Note: the PDK is modified. The flow below ran on IHP SG13G2 with a modified .lib file, in which the cells' delays, pin capacitances and power were randomly rescaled. The results are therefore not those of the original IHP SG13G2. The other PDK files (.lef, .gds, wire RC) are unchanged.

==> src/rtl/multiple_bits_serial_subtractor.sv <==
// Bit-serial subtractor: Difference = Minuend - Subtrahend - Borrow_in, LSB first, one bit per clock.
// Define SUB_OVERFLOW_EN to add the registered two's-complement Overflow output.
module multiple_bits_serial_subtractor #(
  parameter int WIDTH = 4
) (
  input  logic             Clk,
  input  logic             Rst,
  input  logic             Start,
  input  logic [WIDTH-1:0] Minuend,
  input  logic [WIDTH-1:0] Subtrahend,
  input  logic             Borrow_in,
  output logic [WIDTH-1:0] Difference,
  output logic             Borrow_out,
`ifdef SUB_OVERFLOW_EN
  output logic             Overflow,
`endif
  output logic             Busy,
  output logic             Done
);

  localparam int CNT_W = (WIDTH > 2) ? $clog2(WIDTH) : 1;
  localparam logic [CNT_W-1:0] CNT_LAST = CNT_W'(WIDTH - 1);

  typedef enum logic [1:0] {
    IDLE  = 2'b00,
    SHIFT = 2'b01,
    DONE  = 2'b10
  } state_t;

  state_t state, state_next;

  logic [WIDTH-1:0] a_sr;
  logic [WIDTH-1:0] b_sr;
  logic [WIDTH-2:0] res_sr;
  logic             br;
  logic [CNT_W-1:0] cnt;

  logic             load;
  logic             shift;
  logic             last;
  logic             d_bit;
  logic             br_next;

  // One-bit full subtractor: returns {borrow_out, difference}.
  function automatic logic [1:0] full_sub(input logic a, input logic b, input logic bin);
    logic d;
    logic bout;
    d    = a ^ b ^ bin;
    bout = (~a & b) | (~(a ^ b) & bin);
    return {bout, d};
  endfunction

  assign {br_next, d_bit} = full_sub(a_sr[0], b_sr[0], br);
  assign last             = (cnt == CNT_LAST);

  always_ff @(posedge Clk or posedge Rst) begin
    if (Rst) begin
      state <= IDLE;
    end else begin
      state <= state_next;
    end
  end

  // DONE accepts a new Start directly, giving back-to-back throughput.
  always_comb begin
    state_next = state;
    load       = 1'b0;
    shift      = 1'b0;
    case (state)
      IDLE: begin
        if (Start) begin
          load       = 1'b1;
          state_next = SHIFT;
        end
      end
      SHIFT: begin
        shift = 1'b1;
        if (last) begin
          state_next = DONE;
        end
      end
      DONE: begin
        if (Start) begin
          load       = 1'b1;
          state_next = SHIFT;
        end else begin
          state_next = IDLE;
        end
      end
      default: state_next = IDLE;
    endcase
  end

  assign Busy = (state == SHIFT);
  assign Done = (state == DONE);

  // Result bits enter from the MSB side; outputs are written only on the final bit.
  always_ff @(posedge Clk or posedge Rst) begin
    if (Rst) begin
      a_sr       <= '0;
      b_sr       <= '0;
      res_sr     <= '0;
      br         <= 1'b0;
      cnt        <= '0;
      Difference <= '0;
      Borrow_out <= 1'b0;
`ifdef SUB_OVERFLOW_EN
      Overflow   <= 1'b0;
`endif
    end else if (load) begin
      a_sr <= Minuend;
      b_sr <= Subtrahend;
      br   <= Borrow_in;
      cnt  <= '0;
    end else if (shift) begin
      a_sr   <= a_sr >> 1;
      b_sr   <= b_sr >> 1;
      res_sr <= (WIDTH-1)'({d_bit, res_sr} >> 1);
      br     <= br_next;
      cnt    <= cnt + CNT_W'(1);
      if (last) begin
        Difference <= {d_bit, res_sr};
        Borrow_out <= br_next;
`ifdef SUB_OVERFLOW_EN
        // On the last bit a_sr[0]/b_sr[0] are the operand sign bits.
        Overflow   <= (a_sr[0] ^ b_sr[0]) & (d_bit ^ a_sr[0]);
`endif
      end
    end
  end

endmodule

==> config.mk <==
export PLATFORM = ihp-sg13g2
export DESIGN_NAME = multiple_bits_serial_subtractor
export DESIGN_NICKNAME = d
export VERILOG_FILES = /design/src/rtl/multiple_bits_serial_subtractor.sv
export SDC_FILE = /design/constraint.sdc
export NUM_CORES = 1
export LEC_CHECK = 0
export BUFFER_PORTS_ARGS = -buffer_cell sg13g2_buf_2
export CAP_MARGIN = 20
export CORE_MARGIN = 35
export CORE_UTILIZATION = 38
export DETAILED_ROUTE_END_ITERATION = 16
export LIB_FILES = /design/modified/sg13g2_stdcell_typ_1p20V_25C.lib
export PLACE_DENSITY = 0.66
export SYNTH_ARGS = -nofsm -noshare
export SYNTH_HDL_FRONTEND = slang
export SYNTH_SLANG_ARGS = --single-unit
==> constraint.sdc <==
create_clock -name Clk -period 1.55 [get_ports Clk]
set_input_delay 0.2325 -clock Clk [delete_from_list [all_inputs] [get_ports Clk]]
set_output_delay 0.2325 -clock Clk [all_outputs]
set_load 0.03 [all_outputs]
==> ihp-sg13g2_excerpts/config.mk <==
# Excerpt of ihp-sg13g2/config.mk
# A value set with ?= is a default, which the design's own settings replace.
export DONT_USE_CELLS += \
sg13g2_lgcp_1 \
sg13g2_sighold \
sg13g2_slgcp_1 \
sg13g2_dfrbp_2
export CORE_MARGIN ?= 17.5
export PLACE_DENSITY ?= 0.65
export MIN_ROUTING_LAYER    ?= Metal2
export MAX_ROUTING_LAYER    ?= Metal5
==> ihp-sg13g2_excerpts/tech.lef <==
# Excerpt of ihp-sg13g2/lef/sg13g2_tech.lef
LAYER Metal2
  TYPE ROUTING ;
  DIRECTION VERTICAL ;
  PITCH 0.48 ;
  WIDTH 0.20 ;
END Metal2
LAYER Metal3
  TYPE ROUTING ;
  DIRECTION HORIZONTAL ;
  PITCH 0.42 ;
  WIDTH 0.20 ;
END Metal3
LAYER Metal4
  TYPE ROUTING ;
  DIRECTION VERTICAL ;
  PITCH 0.48 ;
  WIDTH 0.20 ;
END Metal4
LAYER Metal5
  TYPE ROUTING ;
  DIRECTION HORIZONTAL ;
  PITCH 0.42 ;
  WIDTH 0.20 ;
END Metal5
# Excerpt of ihp-sg13g2/lef/sg13g2_stdcell.lef
SITE CoreSite
  CLASS CORE ;
  SIZE 0.48 BY 3.78 ;
END CoreSite
==> ihp-sg13g2_excerpts/setRC.tcl <==
# Excerpt of ihp-sg13g2/setRC.tcl
# kohm/um and pF/um, for estimates until the routed wires are extracted.
set_layer_rc -layer Metal2 -resistance 2.53519E-03 -capacitance 1.69121E-04
set_layer_rc -layer Metal3 -resistance 1.54329E-03 -capacitance 1.82832E-04
set_layer_rc -layer Metal4 -resistance 6.31424E-04 -capacitance 1.66454E-04
set_layer_rc -layer Metal5 -resistance 6.84051E-04 -capacitance 8.57431E-05
set_wire_rc -signal -resistance 2.07259E-03 -capacitance 1.73072E-04
set_wire_rc -clock -resistance 2.48603E-03 -capacitance 1.44812E-04
==> ihp-sg13g2_excerpts/modified/cells.lib <==
/* modified .lib: these are not the original PDK's values */
/* Excerpt of the modified library that the flow read. It holds, for a selection of cell families,
   the type with the most total area after synthesis of the first run. It also covers part of the
   worst setup path after synthesis of the first run. Some of that path's arcs have their delay
   table, with only the index points near the path's slews and loads. Where several tables fit an
   arc's edges, the slowest sets its delay; tables that set no delay on this path are left out. The
   other tables are samples, cut to their first index points. Other cells, attributes and tables are
   omitted. */
/* /design/modified/sg13g2_stdcell_typ_1p20V_25C.lib (modified) */
library (sg13g2_stdcell_typ_1p20V_25C) {
  delay_model : table_lookup;
  capacitive_load_unit (1,pf);
  leakage_power_unit : "1pW";
  time_unit : "1ns";
  voltage_unit : "1V";
  input_threshold_pct_fall : 50;
  input_threshold_pct_rise : 50;
  nom_voltage : 1.2;
  output_threshold_pct_fall : 50;
  output_threshold_pct_rise : 50;
  slew_lower_threshold_pct_fall : 20;
  slew_lower_threshold_pct_rise : 20;
  slew_upper_threshold_pct_fall : 80;
  slew_upper_threshold_pct_rise : 80;
  power_lut_template (POWER_7x7ds1) {
    variable_1 : input_transition_time;
    variable_2 : total_output_net_capacitance;
  }
  lu_table_template (TIMING_DELAY_7x7ds1) {
    variable_1 : input_net_transition;
    variable_2 : total_output_net_capacitance;
  }
  power_lut_template (passive_POWER_7x1ds1) {
    variable_1 : input_transition_time;
  }
  cell (sg13g2_a22oi_1) {
    area : 10.8486;
    cell_leakage_power : 86.0963;
    pin (Y) {
      direction : "output";
      function : "!((A1*A2)+(B1*B2))";
      timing () {
        related_pin : "A1";
        timing_sense : negative_unate;
        timing_type : combinational;
        cell_rise (TIMING_DELAY_7x7ds1) {
          index_1 ("0.0186, 0.0966");
          index_2 ("0.001, 0.0234, 0.039");
          values ( \
            "0.0551568, 0.189261, 0.281256", \
            "0.0836686, 0.223233, 0.315608" \
          );
        }
      }
    }
    pin (A1) {
      direction : "input";
      capacitance : 0.0026691;
    }
    pin (A2) {
      direction : "input";
      capacitance : 0.00266229;
    }
    pin (B1) {
      direction : "input";
      capacitance : 0.00261257;
    }
    pin (B2) {
      direction : "input";
      capacitance : 0.00259324;
    }
  }
  cell (sg13g2_and3_1) {
    area : 12.7008;
    cell_leakage_power : 96.7969;
    pin (X) {
      direction : "output";
      function : "(A*B*C)";
      timing () {
        related_pin : "C";
        timing_sense : positive_unate;
        timing_type : combinational;
        cell_rise (TIMING_DELAY_7x7ds1) {
          index_1 ("0.0186, 0.0966");
          index_2 ("0.001, 0.0234, 0.039");
          values ( \
            "0.114292, 0.19794, 0.246897", \
            "0.14652, 0.230892, 0.279741" \
          );
        }
      }
    }
    pin (A) {
      direction : "input";
      capacitance : 0.00294144;
    }
    pin (B) {
      direction : "input";
      capacitance : 0.00291672;
    }
    pin (C) {
      direction : "input";
      capacitance : 0.00292608;
    }
  }
  cell (sg13g2_buf_8) {
    area : 23.5872;
    cell_leakage_power : 879.716;
    pin (X) {
      direction : "output";
      function : "A";
      timing () {
        related_pin : "A";
        timing_sense : positive_unate;
        timing_type : combinational;
        cell_rise (TIMING_DELAY_7x7ds1) {
          index_1 ("0.0186, 0.0966");
          index_2 ("0.001, 0.1872, 0.312");
          values ( \
            "0.0608987, 0.140295, 0.18811", \
            "0.10211, 0.182788, 0.23044" \
          );
        }
      }
    }
    pin (A) {
      direction : "input";
      capacitance : 0.00848012;
    }
  }
  cell (sg13g2_dfrbpq_1) {
    area : 48.9888;
    cell_leakage_power : 342.046;
    pin (Q) {
      direction : "output";
      function : "IQ";
      timing () {
        related_pin : "CLK";
        timing_sense : non_unate;
        timing_type : rising_edge;
        cell_rise (TIMING_DELAY_7x7ds1) {
          index_1 ("0.0186, 0.0966, 0.174");
          index_2 ("0.001, 0.0234");
          values ( \
            "0.156312, 0.221556", \
            "0.193883, 0.259702", \
            "0.219552, 0.28525" \
          );
        }
      }
    }
    pin (CLK) {
      direction : "input";
      capacitance : 0.00315744;
      internal_power () {
        rise_power (passive_POWER_7x1ds1) {
          index_1 ("0.0186, 0.0966, 0.174");
          values ( \
            "0.00850604, 0.00820859, 0.00822891" \
          );
        }
      }
    }
    pin (D) {
      direction : "input";
      capacitance : 0.00161837;
    }
    pin (RESET_B) {
      direction : "input";
      capacitance : 0.00579879;
    }
    ff (IQ,IQN) {
      clear : "RESET_B'";
      clocked_on : "CLK";
      next_state : "D";
    }
  }
  cell (sg13g2_inv_1) {
    area : 5.4432;
    cell_leakage_power : 42.8422;
    pin (Y) {
      direction : "output";
      function : "!(A)";
      timing () {
        related_pin : "A";
        timing_sense : negative_unate;
        timing_type : combinational;
        cell_rise (TIMING_DELAY_7x7ds1) {
          index_1 ("0.0186, 0.0966");
          index_2 ("0.001, 0.0234");
          values ( \
            "0.0222099, 0.0916887", \
            "0.0430201, 0.137569" \
          );
        }
      }
    }
    pin (A) {
      direction : "input";
      capacitance : 0.0026954;
    }
  }
  cell (sg13g2_mux2_1) {
    area : 18.144;
    cell_leakage_power : 216.778;
    pin (X) {
      direction : "output";
      function : "(!S*A0)+(S*A1)";
      timing () {
        related_pin : "S";
        timing_sense : negative_unate;
        timing_type : combinational;
        when : "(A0 * !A1)";
        cell_fall (TIMING_DELAY_7x7ds1) {
          index_1 ("0.0186, 0.0966");
          index_2 ("0.001, 0.0234");
          values ( \
            "0.205138, 0.302932", \
            "0.254548, 0.352236" \
          );
        }
      }
      internal_power () {
        related_pin : "S";
        rise_power (POWER_7x7ds1) {
          index_1 ("0.0186, 0.0966, 0.174");
          index_2 ("0.001, 0.0234");
          values ( \
            "0.00862293, 0.0089845", \
            "0.00853616, 0.00887939", \
            "0.00850652, 0.00878249" \
          );
        }
      }
    }
    pin (A0) {
      direction : "input";
      capacitance : 0.00314202;
    }
    pin (A1) {
      direction : "input";
      capacitance : 0.00325961;
    }
    pin (S) {
      direction : "input";
      capacitance : 0.00570685;
    }
  }
  cell (sg13g2_nand2_1) {
    area : 7.2576;
    cell_leakage_power : 87.7452;
    pin (Y) {
      direction : "output";
      function : "!(A*B)";
      timing () {
        related_pin : "A";
        timing_sense : negative_unate;
        timing_type : combinational;
        cell_rise (TIMING_DELAY_7x7ds1) {
          index_1 ("0.0186, 0.0966");
          index_2 ("0.001, 0.0234, 0.039");
          values ( \
            "0.0249898, 0.0955463, 0.143106", \
            "0.0480762, 0.142464, 0.19172" \
          );
        }
      }
      internal_power () {
        related_pin : "B";
        rise_power (POWER_7x7ds1) {
          index_1 ("0.0186, 0.0966, 0.174");
          index_2 ("0.001, 0.0234, 0.039");
          values ( \
            "0.00166879, 0.00179501, 0.0017739", \
            "0.00153828, 0.00167855, 0.001683", \
            "0.00163781, 0.0016258, 0.00165754" \
          );
        }
      }
    }
    pin (A) {
      direction : "input";
      capacitance : 0.00256848;
    }
    pin (B) {
      direction : "input";
      capacitance : 0.00265053;
    }
  }
  cell (sg13g2_nor2b_1) {
    area : 9.072;
    cell_leakage_power : 153.704;
    pin (Y) {
      direction : "output";
      function : "!(A+!B_N)";
    }
    pin (A) {
      direction : "input";
      capacitance : 0.00263113;
    }
    pin (B_N) {
      direction : "input";
      capacitance : 0.00203934;
    }
  }
  cell (sg13g2_nor2b_2) {
    area : 12.7008;
    pin (Y) {
      direction : "output";
      function : "!(A+!B_N)";
      timing () {
        related_pin : "B_N";
        timing_sense : positive_unate;
        timing_type : combinational;
        cell_rise (TIMING_DELAY_7x7ds1) {
          index_1 ("0.0186, 0.0966");
          index_2 ("0.001, 0.0468");
          values ( \
            "0.101339, 0.276037", \
            "0.150393, 0.325244" \
          );
        }
      }
    }
    pin (A) {
      direction : "input";
      capacitance : 0.00510449;
    }
    pin (B_N) {
      direction : "input";
      capacitance : 0.00241242;
    }
  }
  cell (sg13g2_o21ai_1) {
    area : 9.072;
    cell_leakage_power : 101.312;
    pin (Y) {
      direction : "output";
      function : "!((A1+A2)*B1)";
      timing () {
        related_pin : "A1";
        timing_sense : negative_unate;
        timing_type : combinational;
        cell_rise (TIMING_DELAY_7x7ds1) {
          index_1 ("0.0186, 0.0966, 0.174");
          index_2 ("0.001, 0.0234, 0.039");
          values ( \
            "0.0942465, 0.315314, 0.466687", \
            "0.134441, 0.361005, 0.512778", \
            "0.160576, 0.400109, 0.552437" \
          );
        }
      }
    }
    pin (A1) {
      direction : "input";
      capacitance : 0.00279839;
    }
    pin (A2) {
      direction : "input";
      capacitance : 0.0027727;
    }
    pin (B1) {
      direction : "input";
      capacitance : 0.00266399;
    }
  }
  cell (sg13g2_or2_1) {
    area : 9.072;
    cell_leakage_power : 145.917;
    pin (X) {
      direction : "output";
      function : "(A+B)";
      timing () {
        related_pin : "A";
        timing_sense : positive_unate;
        timing_type : combinational;
        cell_rise (TIMING_DELAY_7x7ds1) {
          index_1 ("0.0186, 0.0966, 0.174");
          index_2 ("0.001, 0.0234, 0.039");
          values ( \
            "0.069331, 0.150479, 0.203902", \
            "0.115042, 0.196834, 0.250322", \
            "0.144521, 0.227383, 0.28082" \
          );
        }
      }
    }
    pin (A) {
      direction : "input";
      capacitance : 0.00227125;
    }
    pin (B) {
      direction : "input";
      capacitance : 0.00211335;
    }
  }
  cell (sg13g2_xnor2_1) {
    area : 14.5152;
    cell_leakage_power : 138.285;
    pin (Y) {
      direction : "output";
      function : "!(A^B)";
      timing () {
        related_pin : "A";
        timing_sense : non_unate;
        timing_type : combinational;
        cell_rise (TIMING_DELAY_7x7ds1) {
          index_1 ("0.0186, 0.0966, 0.174");
          index_2 ("0.001, 0.0234");
          values ( \
            "0.0685391, 0.234883", \
            "0.103242, 0.275415", \
            "0.124799, 0.310422" \
          );
        }
      }
    }
    pin (A) {
      direction : "input";
      capacitance : 0.00562179;
    }
    pin (B) {
      direction : "input";
      capacitance : 0.00508831;
    }
  }
}
Results with the modified .lib:
* Yosys cells after proc, flatten, opt, wreduce, memory -nomap -nowiden *
Index checks and enable logic that the tools add are counted.

storage, ports and cells
  register bits after elaboration = 21
  output and inout bits = 7

operators by class
  add/subtract/negate cells = 1
  eq/ne operators = 5
  multiplexer cells = 15
  bitwise gates (word level) = 8
  reduce and logical (&&, ||, !) cells = 6

operator list
  operator                                                number
  2-to-1 mux 4 bit                                        4
  2-to-1 mux 2 bit                                        4
  2-to-1 mux 1 bit                                        6
  one-hot mux 2 bit (3 select lines)                      1
  equality test 2 bit (second input constant)             2
  AND reduction 2 bit                                     2
  NOT 1 bit                                               3
  AND reduction 3 bit                                     1
  adder 2 x 1 -> 2 bit (second input constant)            1
  bitwise AND 1 bit                                       2
  equality test 2 x 1 -> 1 bit (second input constant)    1
  zero test 2 bit                                         1
  inequality test 2 x 1 -> 1 bit (second input constant)  1
  inequality test 2 bit (second input constant)           1
  nonzero test 2 bit                                      1
  OR reduction 2 bit                                      1
  bitwise XOR 1 bit                                       2
  OR 1 bit                                                1

* Depth between registers and ports, before layout *
Gate-level depths: netlist of the first run.

  word-level depth = 6
  gate-level depth with buffers = 5
  gate-level depth less buffers = 4

* Worst setup path before layout of the first run *
No wires, ideal clock.

  path kind = register -> register
  start point = reg state[0]
  end point = reg Borrow_out
  arrival time = 0.882 ns
  required time = 1.422 ns
  setup slack = 0.540 ns
  cell stages (with the launch flop) = 6
  path buffers = 2
  period minus slack after synthesis = 1.010 ns
  cell sequence = dfrbpq_1 > nor2b_2 > buf_8 > and3_1 > buf_8 > mux2_1

on the way
  word-level cells in the longest chain between the ends = 5
  elaborated cells on any way between the ends = 8
  classes of those cells = 2 x eq/ne; 2 x mux; 1 x bitwise; 3 x reduce/logical

RTL lines
  item                                                           line  source
  from (decl)                                                    30    state_t state, state_next;
  from (signal assigned)                                         60    state <= state_next;
  equality test 2 bit / zero test 2 bit (equally long branches)  69    case (state)
  OR reduction 2 bit (no source line)                            n/a
  2-to-1 mux 1 bit                                               n/a
  NOT 1 bit (no source line)                                     n/a
  AND reduction 3 bit (no source line) (*)                       n/a
  to (signal assigned)                                           123   Borrow_out <= br_next;
  to (decl)                                                      13    output logic Borrow_out,

Every way passes the cells marked *; elsewhere a longest branch is shown, timed or not.
A chain may end at the register's enable or synchronous reset.

* Worst setup path after layout of the first run *
  start point = reg state[0]
  end point = out Busy

on the way
  word-level cells in the longest chain between the ends = 1

RTL lines
  item                          line  source
  equality test 2 x 1 -> 1 bit  94    assign Busy = (state == SHIFT);
  to (decl)                     17    output logic Busy,

Every way passes these cells.

* The excerpt's cells in the synthesized netlist of the first run *
instances and area
  cell type        number  area of all instances (um^2)
  dfrbpq_1         21      1028.8
  mux2_1           10      181.4
  nand2_1          15      108.9
  a22oi_1          6       65.1
  buf_8            2       47.2
  xnor2_1          2       29.0
  nor2b_1          3       27.2
  o21ai_1          2       18.1
  inv_1            3       16.3
  and3_1           1       12.7
  nor2b_2          1       12.7
  or2_1            1       9.1
  other types (8)  12      119.8
  total            79      1676.3

* Cell delays on the worst setup path before layout of the first run *
No wires, ideal clock.

launch
  path kind = register -> register
  clock arrival at the launching flip-flop = 0.0000 ns

arc by arc
  cell type  arc     transitions  input slew (ns)  output load (pF)  cell delay (ns)  output arrival (ns)
  dfrbpq_1   CLK->Q  rise->rise   0.0000           0.0078            0.1673           0.1673
  nor2b_2    B_N->Y  rise->rise   0.0434           0.0086            0.1460           0.3133
  buf_8      A->X    rise->rise   0.0715           0.0387            0.1051           0.4184
  and3_1     C->X    rise->rise   0.0379           0.0086            0.1508           0.5692
  buf_8      A->X    rise->rise   0.0600           0.0304            0.0954           0.6646
  mux2_1     S->X    rise->fall   0.0331           0.0016            0.2171           0.8817

end of the path
  arrival time = 0.8817 ns
  required time = 1.4216 ns
  setup slack = 0.5399 ns

Results with the modified .lib:
==> flow_summary.rst, run 1 <==
.. list-table::
   :header-rows: 1

   * - Metric
     - Value
   * - Run status
     - finished, final reports clean
   * - Yosys reg bits
     - 21
   * - Max-fanout violation count
     - 0
   * - Crit path max fanout
     - 8
   * - Final slew viol count
     - 0
   * - Largest net degree at the start of global routing
     - 9
   * - Data required time of the critical path
     - 1.32 ns
   * - Die outline area
     - 0.0186 mm^2
   * - IO buf count
     - 18
   * - Via/cell ratio
     - 5.92
   * - Average cell area after synthesis
     - 21.2 um^2
   * - Initial DRT Pass Iterations
     - 4
   * - Worst slew margin relative to its limit
     - 86.9%
   * - Type of the most critical hold path
     - input port to flip-flop
   * - Final hold slack
     - 0.193 ns
   * - Remaining global-route overflow
     - 0
   * - Post-Place Cell Area
     - 0.00181 mm^2
   * - Cells after Synth
     - 79
   * - Leakage Power
     - 93.0 nW
   * - Overall routing resource usage
     - 2.36%
   * - Hold Buf Count CTS
     - 0
   * - Clock Root Buffer
     - sg13g2_buf_2
   * - Launching element type of the critical path
     - flip-flop
   * - Library cell occupying the most area in the post-synthesis netlist
     - sg13g2_dfrbpq_1
   * - Reported max-cap violation count
     - 0
   * - Vias after detailed routing
     - 628
   * - Post-Route Utilization
     - 47.5%
   * - IR drop worst, VDD
     - 7370 uV
   * - Post-route cell area
     - 0.00190 mm^2
   * - Post-synth top flop
     - sg13g2_dfrbpq_1
   * - DIE HEIGHT
     - 136 um
   * - Count of unresolved DRC violations after routing
     - 0
   * - Number of nets in the final layout
     - 117
   * - CP endpoint kind
     - output port
   * - Minimum clock period after layout
     - 1.32 ns
   * - Largest clock skew in the final design
     - 0.00906 ns
   * - Width of the die
     - 136 um
   * - Setup repair after global routing missed its margin
     - no
   * - Post-CTS setup buffer count
     - 0
   * - Placed insts
     - 98
   * - WP data arrival
     - 1.09 ns
   * - Final period util
     - 85.3%
   * - Final hold violation count
     - 0
   * - Number of nets still failing antenna checks after routing
     - 0
   * - # rows
     - 16
   * - Number of global-route vias before repair
     - 713
   * - P per Cell Area
     - 940 mW/mm^2
   * - Boundary pin count
     - 19
   * - Layout fillers
     - 247
   * - Last weighted congestion value of the routability-driven placer
     - 0.495
   * - Post-place setup slack
     - 0.297 ns
   * - Count of synthesis-stage warnings from yosys
     - 1
   * - Fin cells
     - 106
   * - Post-synthesis instance area
     - 0.00168 mm^2
   * - Final setup vio count
     - 0
   * - Proportion of layout cells with a drive suffix above 1
     - 26.4%
   * - Critical path type
     - flip-flop to output port
   * - DR WL/cell
     - 27.9 um
   * - Aggregate negative setup slack
     - 0 ns
   * - Gates resized, CTS repair
     - 0
   * - H-tree depth reported by CTS
     - 2
   * - Clock buffer count from CTS
     - 5
   * - Post-Syn Nets
     - 91
   * - Synth unique cells
     - 20
   * - Clock tree from TritonCTS
     - done
   * - Initial core utilization
     - 41.8%
   * - Initial antenna violation count
     - 0
   * - Most frequent cells after synthesis
     - 21 x sg13g2_dfrbpq_1, 15 x sg13g2_nand2_1, 10 x sg13g2_mux2_1, 6 x sg13g2_a22oi_1
   * - Achievable clock frequency
     - 0.756 GHz
   * - Detailed-route wire length
     - 2960 um
   * - Synth top area share
     - 61.4%
   * - Part of the Yosys area used for sequential elements
     - 61.4%
   * - Slew at the pin with the worst max-slew slack
     - 0.328 ns
   * - Violation count after the first detailed-routing iteration
     - 44
   * - Overall power consumption
     - 1.79 mW
   * - # clock sinks
     - 21
   * - Diodes inserted
     - 0
   * - Post-DP HPWL
     - 2300 um
   * - Wire length of the first global-routing pass
     - 4610 um
   * - Bufs on Longest Clock Path
     - 2
   * - Clock insertion delay at the later pin of the skew report
     - 0.22 ns
   * - Well tap count
     - 0
   * - Most frequent cell after synthesis
     - sg13g2_dfrbpq_1
   * - Main area contributors after synthesis
     - sg13g2_dfrbpq_1 61%, sg13g2_mux2_1 11%, sg13g2_nand2_1 6.5%, sg13g2_a22oi_1 3.9%, sg13g2_buf_8 2.8%
   * - Worst setup margin
     - 0.227 ns
   * - Core Region
     - 0.00401 mm^2
   * - Area growth from synthesis to layout
     - 13.4%
   * - Worst-path clk slew
     - 0.08 ns
-- routing by layer --
layer	track usage, %	wire length [um]	part of all wire (%)	vias to the layer above
Metal2	5.02	1370	46	286
Metal1	-	-	-	340
Metal3	4.46	1570	53	2
Metal4	0	18	0.61	0
Metal5	0	0	0	-
-- flip-flops by register name, summed over array words and instances (netlist names) --
name        count
br              1
res_sr          3
Borrow_out      1
Difference      4
b_sr            4
a_sr            4
state           2
cnt             2
-- cells in the final DEF (no fill, tap or decap), drive strengths merged --
cell / count
buf: 31
dfrbpq: 21
nand2: 15
mux2: 10
a22oi: 6
nor2b: 4
inv: 3
a21oi: 3
xnor2: 2
a21o: 2
o21ai: 2
nand2b: 2
nor2: 2
and3: 1
or2: 1
a221oi: 1
-- critical path, stage by stage (launching register included) --
cell             delay [ns]
sg13g2_dfrbpq_1        0.21
sg13g2_nor2b_2         0.27
sg13g2_buf_1           0.22
sg13g2_buf_2           0.17
-- path summary, 6_finish.rpt --
kind                                       from                         to  slack, ns  depth (start not counted)
setup / recovery           state[0]$_DFFE_PP0P_                       Busy       0.23                          3
hold / removal                    Subtrahend[3]        b_sr[3]$_DFFE_PP0P_       0.19                          3
setup reg to reg           state[0]$_DFFE_PP0P_  Difference[1]$_DFFE_PP0P_       0.34                          3
hold reg to reg             b_sr[1]$_DFFE_PP0P_        b_sr[1]$_DFFE_PP0P_       0.31                          2
max in group asynchronous                   Rst        a_sr[3]$_DFFE_PP0P_       0.81                          3
min in group asynchronous                   Rst  Difference[2]$_DFFE_PP0P_       0.38                          2
-- final cells by class --
class	count	area, um^2	area share [%]
timing repair buffer	23	200	10.5
multi-input combinational	51	568	29.9
clock buffer	8	88.9	4.68
sequential	21	1030	54.1
inverter	3	16.3	0.859
-- where the power goes --
part / switching [mW] / internal [mW]
sequential: 0.104 / 0.826
clock: 0.127 / 0.140
combinational: 0.302 / 0.288
-- cell families after synthesis --
family,share of synthesized area (%)
AO/OA/AOI/OAI,8.97
multiplexers,10.8
flip-flops,61.4
AND/OR/NAND/NOR,12.3
XOR/XNOR,1.73
buffers and inverters,4.76
No activity file was read; power rests on OpenSTA's default activity.
==> run 2, diff against run 1 <==
- PLACE_DENSITY: 0.66 -> 0.69
- SKIP_CTS_REPAIR_TIMING: unset -> 1
- clock period: 1.55 -> 1.2 ns (I/O delays scaled with it)
Results with the modified .lib:
==> run 2 against run 1 <==
Cell count is 6.6% higher. Setup slack worse by 0.14 ns. Routed wire length is 0.17% higher. Non-clock buffer count is 7 higher. Flip-flop and latch count stayed put. Via count is 1.4% higher. Count of clock-buffer cells in the layout stayed put. Critical path type unchanged. Critical endpoint unchanged.
==> flow_summary.rst, run 2 (synthesis gave the netlist of run 1 again) <==
.. list-table::
   :header-rows: 1

   * - Metric
     - Value
   * - Bufs on Longest Clock Path
     - 2
   * - Max-fanout violation count
     - 0
   * - IO buf count
     - 18
   * - Via/cell ratio
     - 5.64
   * - Slew at the pin with the worst max-slew slack
     - 0.185 ns
   * - Number of global-route vias before repair
     - 685
   * - Worst flop-to-flop path startpoint
     - state[0]$_DFFE_PP0P_
   * - Worst-path clk slew
     - 0.07 ns
   * - Count of unresolved DRC violations after routing
     - 0
   * - Hold_sp
     - Subtrahend[3]
   * - Violation count after the first detailed-routing iteration
     - 26
   * - # clock sinks
     - 21
   * - Initial antenna violation count
     - 0
   * - Reported max-cap violation count
     - 0
   * - Clock Root Buffer
     - sg13g2_buf_2
   * - Detailed-route wire length
     - 2960 um
   * - Area growth from synthesis to layout
     - 18.2%
   * - Metal3 wire length
     - 1540 um
   * - Hold Crit Endpoint
     - b_sr[3]$_DFFE_PP0P_
   * - Final hold violation count
     - 0
   * - P per Cell Area
     - 1210 mW/mm^2
   * - Type of the most critical hold path
     - input port to flip-flop
   * - Width of the die
     - 136 um
   * - DIE HEIGHT
     - 136 um
   * - Leading cell type in the layout, fill and taps excluded
     - sg13g2_buf_2
   * - Leakage Power
     - 93.8 nW
   * - Launching element type of the critical path
     - flip-flop
   * - Logic depth of the worst register-to-register path
     - 4
   * - Largest clock skew in the final design
     - 0.00250 ns
   * - Crit path max fanout
     - 7
   * - Number of nets still failing antenna checks after routing
     - 0
   * - Clock tree from TritonCTS
     - done
   * - Boundary pin count
     - 19
   * - Largest registers
     - Difference (4), a_sr (4), b_sr (4)
   * - Final setup vio count
     - 0
   * - WP data arrival
     - 0.93 ns
   * - Largest net degree at the start of global routing
     - 9
   * - Overall routing resource usage
     - 2.33%
   * - CP endpoint kind
     - output port
   * - Data required time of the critical path
     - 1.02 ns
   * - Well tap count
     - 0
   * - Critical path type
     - flip-flop to output port
   * - Final hold slack
     - 0.136 ns
   * - Metal4 routed wirelength
     - 26 um
   * - Die outline area
     - 0.0186 mm^2
   * - Achievable clock frequency
     - 0.900 GHz
   * - Wire length of the first global-routing pass
     - 4550 um
   * - H-tree depth reported by CTS
     - 2
   * - IR drop worst, VDD
     - 8290 uV
   * - Commonest cells after routing, fill and taps aside
     - 25 x sg13g2_buf_2, 20 x sg13g2_dfrbpq_1, 15 x sg13g2_nand2_1, 10 x sg13g2_mux2_1, 8 x sg13g2_buf_1
   * - Vias after detailed routing
     - 637
   * - Post-Route Utilization
     - 49.5%
   * - Remaining global-route overflow
     - 0
   * - Initial DRT Pass Iterations
     - 4
   * - Number of nets in the final layout
     - 124
   * - Diodes inserted
     - 0
   * - # rows
     - 16
   * - Clock buffer count from CTS
     - 5
   * - Hold Crit Depth
     - 3
   * - Run status
     - finished, final reports clean
   * - DR WL/cell
     - 26.2 um
   * - Minimum clock period after layout
     - 1.11 ns
   * - Clock insertion delay at the later pin of the skew report
     - 0.22 ns
   * - Post-DP HPWL
     - 2290 um
   * - Initial core utilization
     - 41.8%
   * - Proportion of layout cells with a drive suffix above 1
     - 30.1%
   * - Detailed-routing wirelength on Metal2
     - 1400 um
   * - Setup repair after global routing missed its margin
     - no
   * - Final period util
     - 92.6%
   * - Final slew viol count
     - 0
   * - Worst reg2reg path endpoint
     - Difference[3]$_DFFE_PP0P_
   * - Worst slew margin relative to its limit
     - 92.6%
   * - Worst reg-to-reg setup slack
     - 0.14 ns
   * - Core Region
     - 0.00401 mm^2
   * - Last weighted congestion value of the routability-driven placer
     - 0.497
==> run 2: metrics by stage <==
stage / setup WS [ns] / TNS (ns) / instance area (um^2) / power, mW / std cells
floorplan: 0.190 / 0 / 1680 / 1.83 / 79
global placement: 0.142 / 0 / 1860 / 2.00 / 104
detailed placement: 0.0791 / 0 / 1860 / 2.04 / 104
CTS: -0.0569 / -0.0569 / 1950 / 2.38 / 112
global route: 0.00854 / 0 / 1980 / 2.56 / 113
finish: 0.0893 / 0 / 1980 / 2.40 / 113
==> run 2: how the worst max path moves through the flow <==
stage	start	depth (start not counted)	endpoint	slack, ns
3_3_place_gp	state[0]$_DFFE_PP0P_	4	b_sr[2]$_DFFE_PP0P_	0.14
5_1_grt	state[0]$_DFFE_PP0P_	4	Busy	0.009
3_5_place_dp	state[0]$_DFFE_PP0P_	4	b_sr[2]$_DFFE_PP0P_	0.08
4_1_cts	state[0]$_DFFE_PP0P_	4	Busy	-0.06
6_report	state[0]$_DFFE_PP0P_	4	Busy	0.09
2_1_floorplan	state[0]$_DFFE_PP0P_	5	Borrow_out$_DFFE_PP0P_	0.19
==> run 2: cell type report <==
cell class                 count  area (um^2)
fill                         234         2020
sequential                    21         1030
multi-input combinational     51          568
timing repair buffer          30          278
clock buffer                   8         88.9
inverter                       3         16.3
==> run 2: power breakdown <==
group          switching (mW)  internal (mW)
Sequential              0.132           1.07
Combinational           0.402          0.453
Clock                   0.162          0.181
Total                   0.696           1.70
==> run 2: layer usage <==
layer	vias up	track usage (%)	part of all wire (%)
Metal5	-	0	0
Metal4	0	0	0.88
Metal3	7	4.46	52
Metal2	281	4.90	47
Metal1	349	-	-
==> run 2: worst max-delay path, stage by stage (launching register included) <==
cell             delay (ns)
sg13g2_dfrbpq_2        0.21
sg13g2_nor2b_2         0.14
sg13g2_buf_4           0.13
sg13g2_buf_1           0.12
sg13g2_buf_8           0.11
==> run 3, diff against run 2 <==
==> constraint.sdc (replaced) <==
create_clock -name Clk -period 1.2 [get_ports Clk]
set_input_delay 0.06 -clock Clk [delete_from_list [all_inputs] [get_ports Clk]]
set_output_delay 0.06 -clock Clk [all_outputs]
set_load 0.03 [all_outputs]
Results with the modified .lib:
==> run 3 against run 2 <==
Worst hold slack got worse by 0.11 ns. Critical path depth shrank 1. Clock skew increased by 0.0092 ns. Via count shrank 4.1%. Setup slack gained 0.036 ns. Total power decreased by 2.6%.
==> flow_summary.rst, run 3 (synthesis gave the netlist of run 1 again) <==
.. list-table::
   :header-rows: 1

   * - Metric
     - Value
   * - Largest net degree at the start of global routing
     - 9
   * - Commonest cells after routing, fill and taps aside
     - 27 x sg13g2_buf_2, 21 x sg13g2_dfrbpq_1, 15 x sg13g2_nand2_1, 10 x sg13g2_mux2_1
   * - Worst reg-to-reg setup slack
     - 0.12 ns
   * - Setup repair after global routing missed its margin
     - no
   * - DR WL/cell
     - 25.0 um
   * - IO buf count
     - 18
   * - Launching instance or port of the critical path
     - state[0]$_DFFE_PP0P_
   * - Final slew viol count
     - 0
   * - Initial DRT Pass Iterations
     - 4
   * - Largest registers
     - Difference (4), a_sr (4), b_sr (4)
   * - Count of unresolved DRC violations after routing
     - 0
   * - Vias after detailed routing
     - 611
   * - Type of the most critical hold path
     - input port to flip-flop
   * - Die outline area
     - 0.0186 mm^2
   * - Max-fanout violation count
     - 0
   * - Clock buffer count from CTS
     - 5
   * - P per Cell Area
     - 1190 mW/mm^2
   * - DIE HEIGHT
     - 136 um
   * - Fin cells
     - 112
   * - Remaining global-route overflow
     - 0
   * - Metal3 wire length
     - 1500 um
   * - Crit path max fanout
     - 6
   * - Boundary pin count
     - 19
   * - Worst-path clk slew
     - 0.08 ns
   * - Initial core utilization
     - 41.8%
   * - IR drop worst, VDD
     - 7960 uV
   * - Logic depth of the worst register-to-register path
     - 3
   * - Slew at the pin with the worst max-slew slack
     - 0.218 ns
   * - Clock Root Buffer
     - sg13g2_buf_2
   * - Critical path type
     - flip-flop to flip-flop
   * - Worst slew margin relative to its limit
     - 91.3%
   * - H-tree depth reported by CTS
     - 2
   * - Final setup vio count
     - 0
   * - Achievable clock frequency
     - 0.930 GHz
   * - CP endpoint kind
     - flip-flop
   * - Detailed-routing wirelength on Metal2
     - 1280 um
   * - Clock tree from TritonCTS
     - done
   * - Launching element type of the critical path
     - flip-flop
   * - Worst reg2reg path endpoint
     - Difference[2]$_DFFE_PP0P_
   * - Number of nets still failing antenna checks after routing
     - 0
   * - Data required time of the critical path
     - 1.31 ns
   * - Initial antenna violation count
     - 0
   * - Wire length of the first global-routing pass
     - 4440 um
   * - Worst flop-to-flop path startpoint
     - state[0]$_DFFE_PP0P_
   * - Final hold violation count
     - 0
   * - Via/cell ratio
     - 5.46
   * - Setup crit end
     - Difference[2]$_DFFE_PP0P_
   * - # rows
     - 16
   * - Largest clock skew in the final design
     - 0.0117 ns
   * - Minimum clock period after layout
     - 1.08 ns
   * - Core Region
     - 0.00401 mm^2
   * - Overall routing resource usage
     - 2.29%
   * - Leading cell type in the layout, fill and taps excluded
     - sg13g2_buf_2
   * - Width of the die
     - 136 um
   * - Diodes inserted
     - 0
   * - Post-DP HPWL
     - 2190 um
   * - Violation count after the first detailed-routing iteration
     - 26
   * - Placed insts
     - 103
   * - Clock insertion delay at the later pin of the skew report
     - 0.22 ns
   * - Run status
     - finished, final reports clean
   * - Area growth from synthesis to layout
     - 17.0%
   * - Aggregate negative setup slack
     - 0 ns
   * - WP data arrival
     - 1.18 ns
   * - Reported max-cap violation count
     - 0
   * - Proportion of layout cells with a drive suffix above 1
     - 28.6%
   * - Well tap count
     - 0
   * - Metal4 routed wirelength
     - 22 um
   * - Final period util
     - 89.6%
   * - Number of nets in the final layout
     - 123
   * - # clock sinks
     - 21
   * - Bufs on Longest Clock Path
     - 2
   * - Leakage Power
     - 95.0 nW
   * - Number of global-route vias before repair
     - 679
   * - Last weighted congestion value of the routability-driven placer
     - 0.491
   * - Detailed-route wire length
     - 2800 um
==> run 3: cell type report <==
type	instances	area, um^2
clock buffers	8	88.9
multi-input cells	51	568
flip-flops and latches	21	1030
fillers	221	2040
repair buffers	29	259
inverters	3	16.3
==> run 3: worst min-delay path by stage <==
stage,from,endpoint,slack (ns),depth (start not counted)
after floorplan,Subtrahend[3],b_sr[3]$_DFFE_PP0P_,0.17,2
after global placement,Subtrahend[3],b_sr[3]$_DFFE_PP0P_,0.25,3
after detailed placement,Subtrahend[3],b_sr[3]$_DFFE_PP0P_,0.25,3
after CTS,Subtrahend[3],b_sr[3]$_DFFE_PP0P_,0.01,3
after global routing,Minuend[0],a_sr[0]$_DFFE_PP0P_,0.002,3
final,Minuend[3],a_sr[3]$_DFFE_PP0P_,0.02,3
==> run 3: per-layer routing <==
metal,share of wire [%],global-route usage (%),up-vias
Metal5,0,0,-
Metal4,0.79,0,0
Metal3,54,4.50,2
Metal2,46,4.65,261
Metal1,-,-,348
==> run 3: report_power, final <==
group / internal (mW) / switching [mW]
sequential: 1.07 / 0.127
clock: 0.181 / 0.170
combinational: 0.407 / 0.387
total: 1.65 / 0.684
==> run 3: worst max-delay path, stage by stage, from the launching register on <==
cell and delay [ns]:
sg13g2_dfrbpq_1 0.21, sg13g2_nor2b_2 0.16, sg13g2_and3_1 0.29, sg13g2_mux2_1 0.31
==> run 3: per-stage QoR <==
step	power (mW)	setup WS (ns)	utilization [%]	instance area [um^2]	hold WS [ns]
final	2.34	0.125	49.0	1960	0.0229
after detailed placement	2.02	0.0875	46.3	1850	0.248
after floorplan	1.83	0.190	-	1680	0.169
after global routing	2.49	0.0296	49.0	1960	0.00188
after global placement	2.00	0.144	46.3	1850	0.250
after CTS	2.36	0.0821	48.5	1940	0.0106
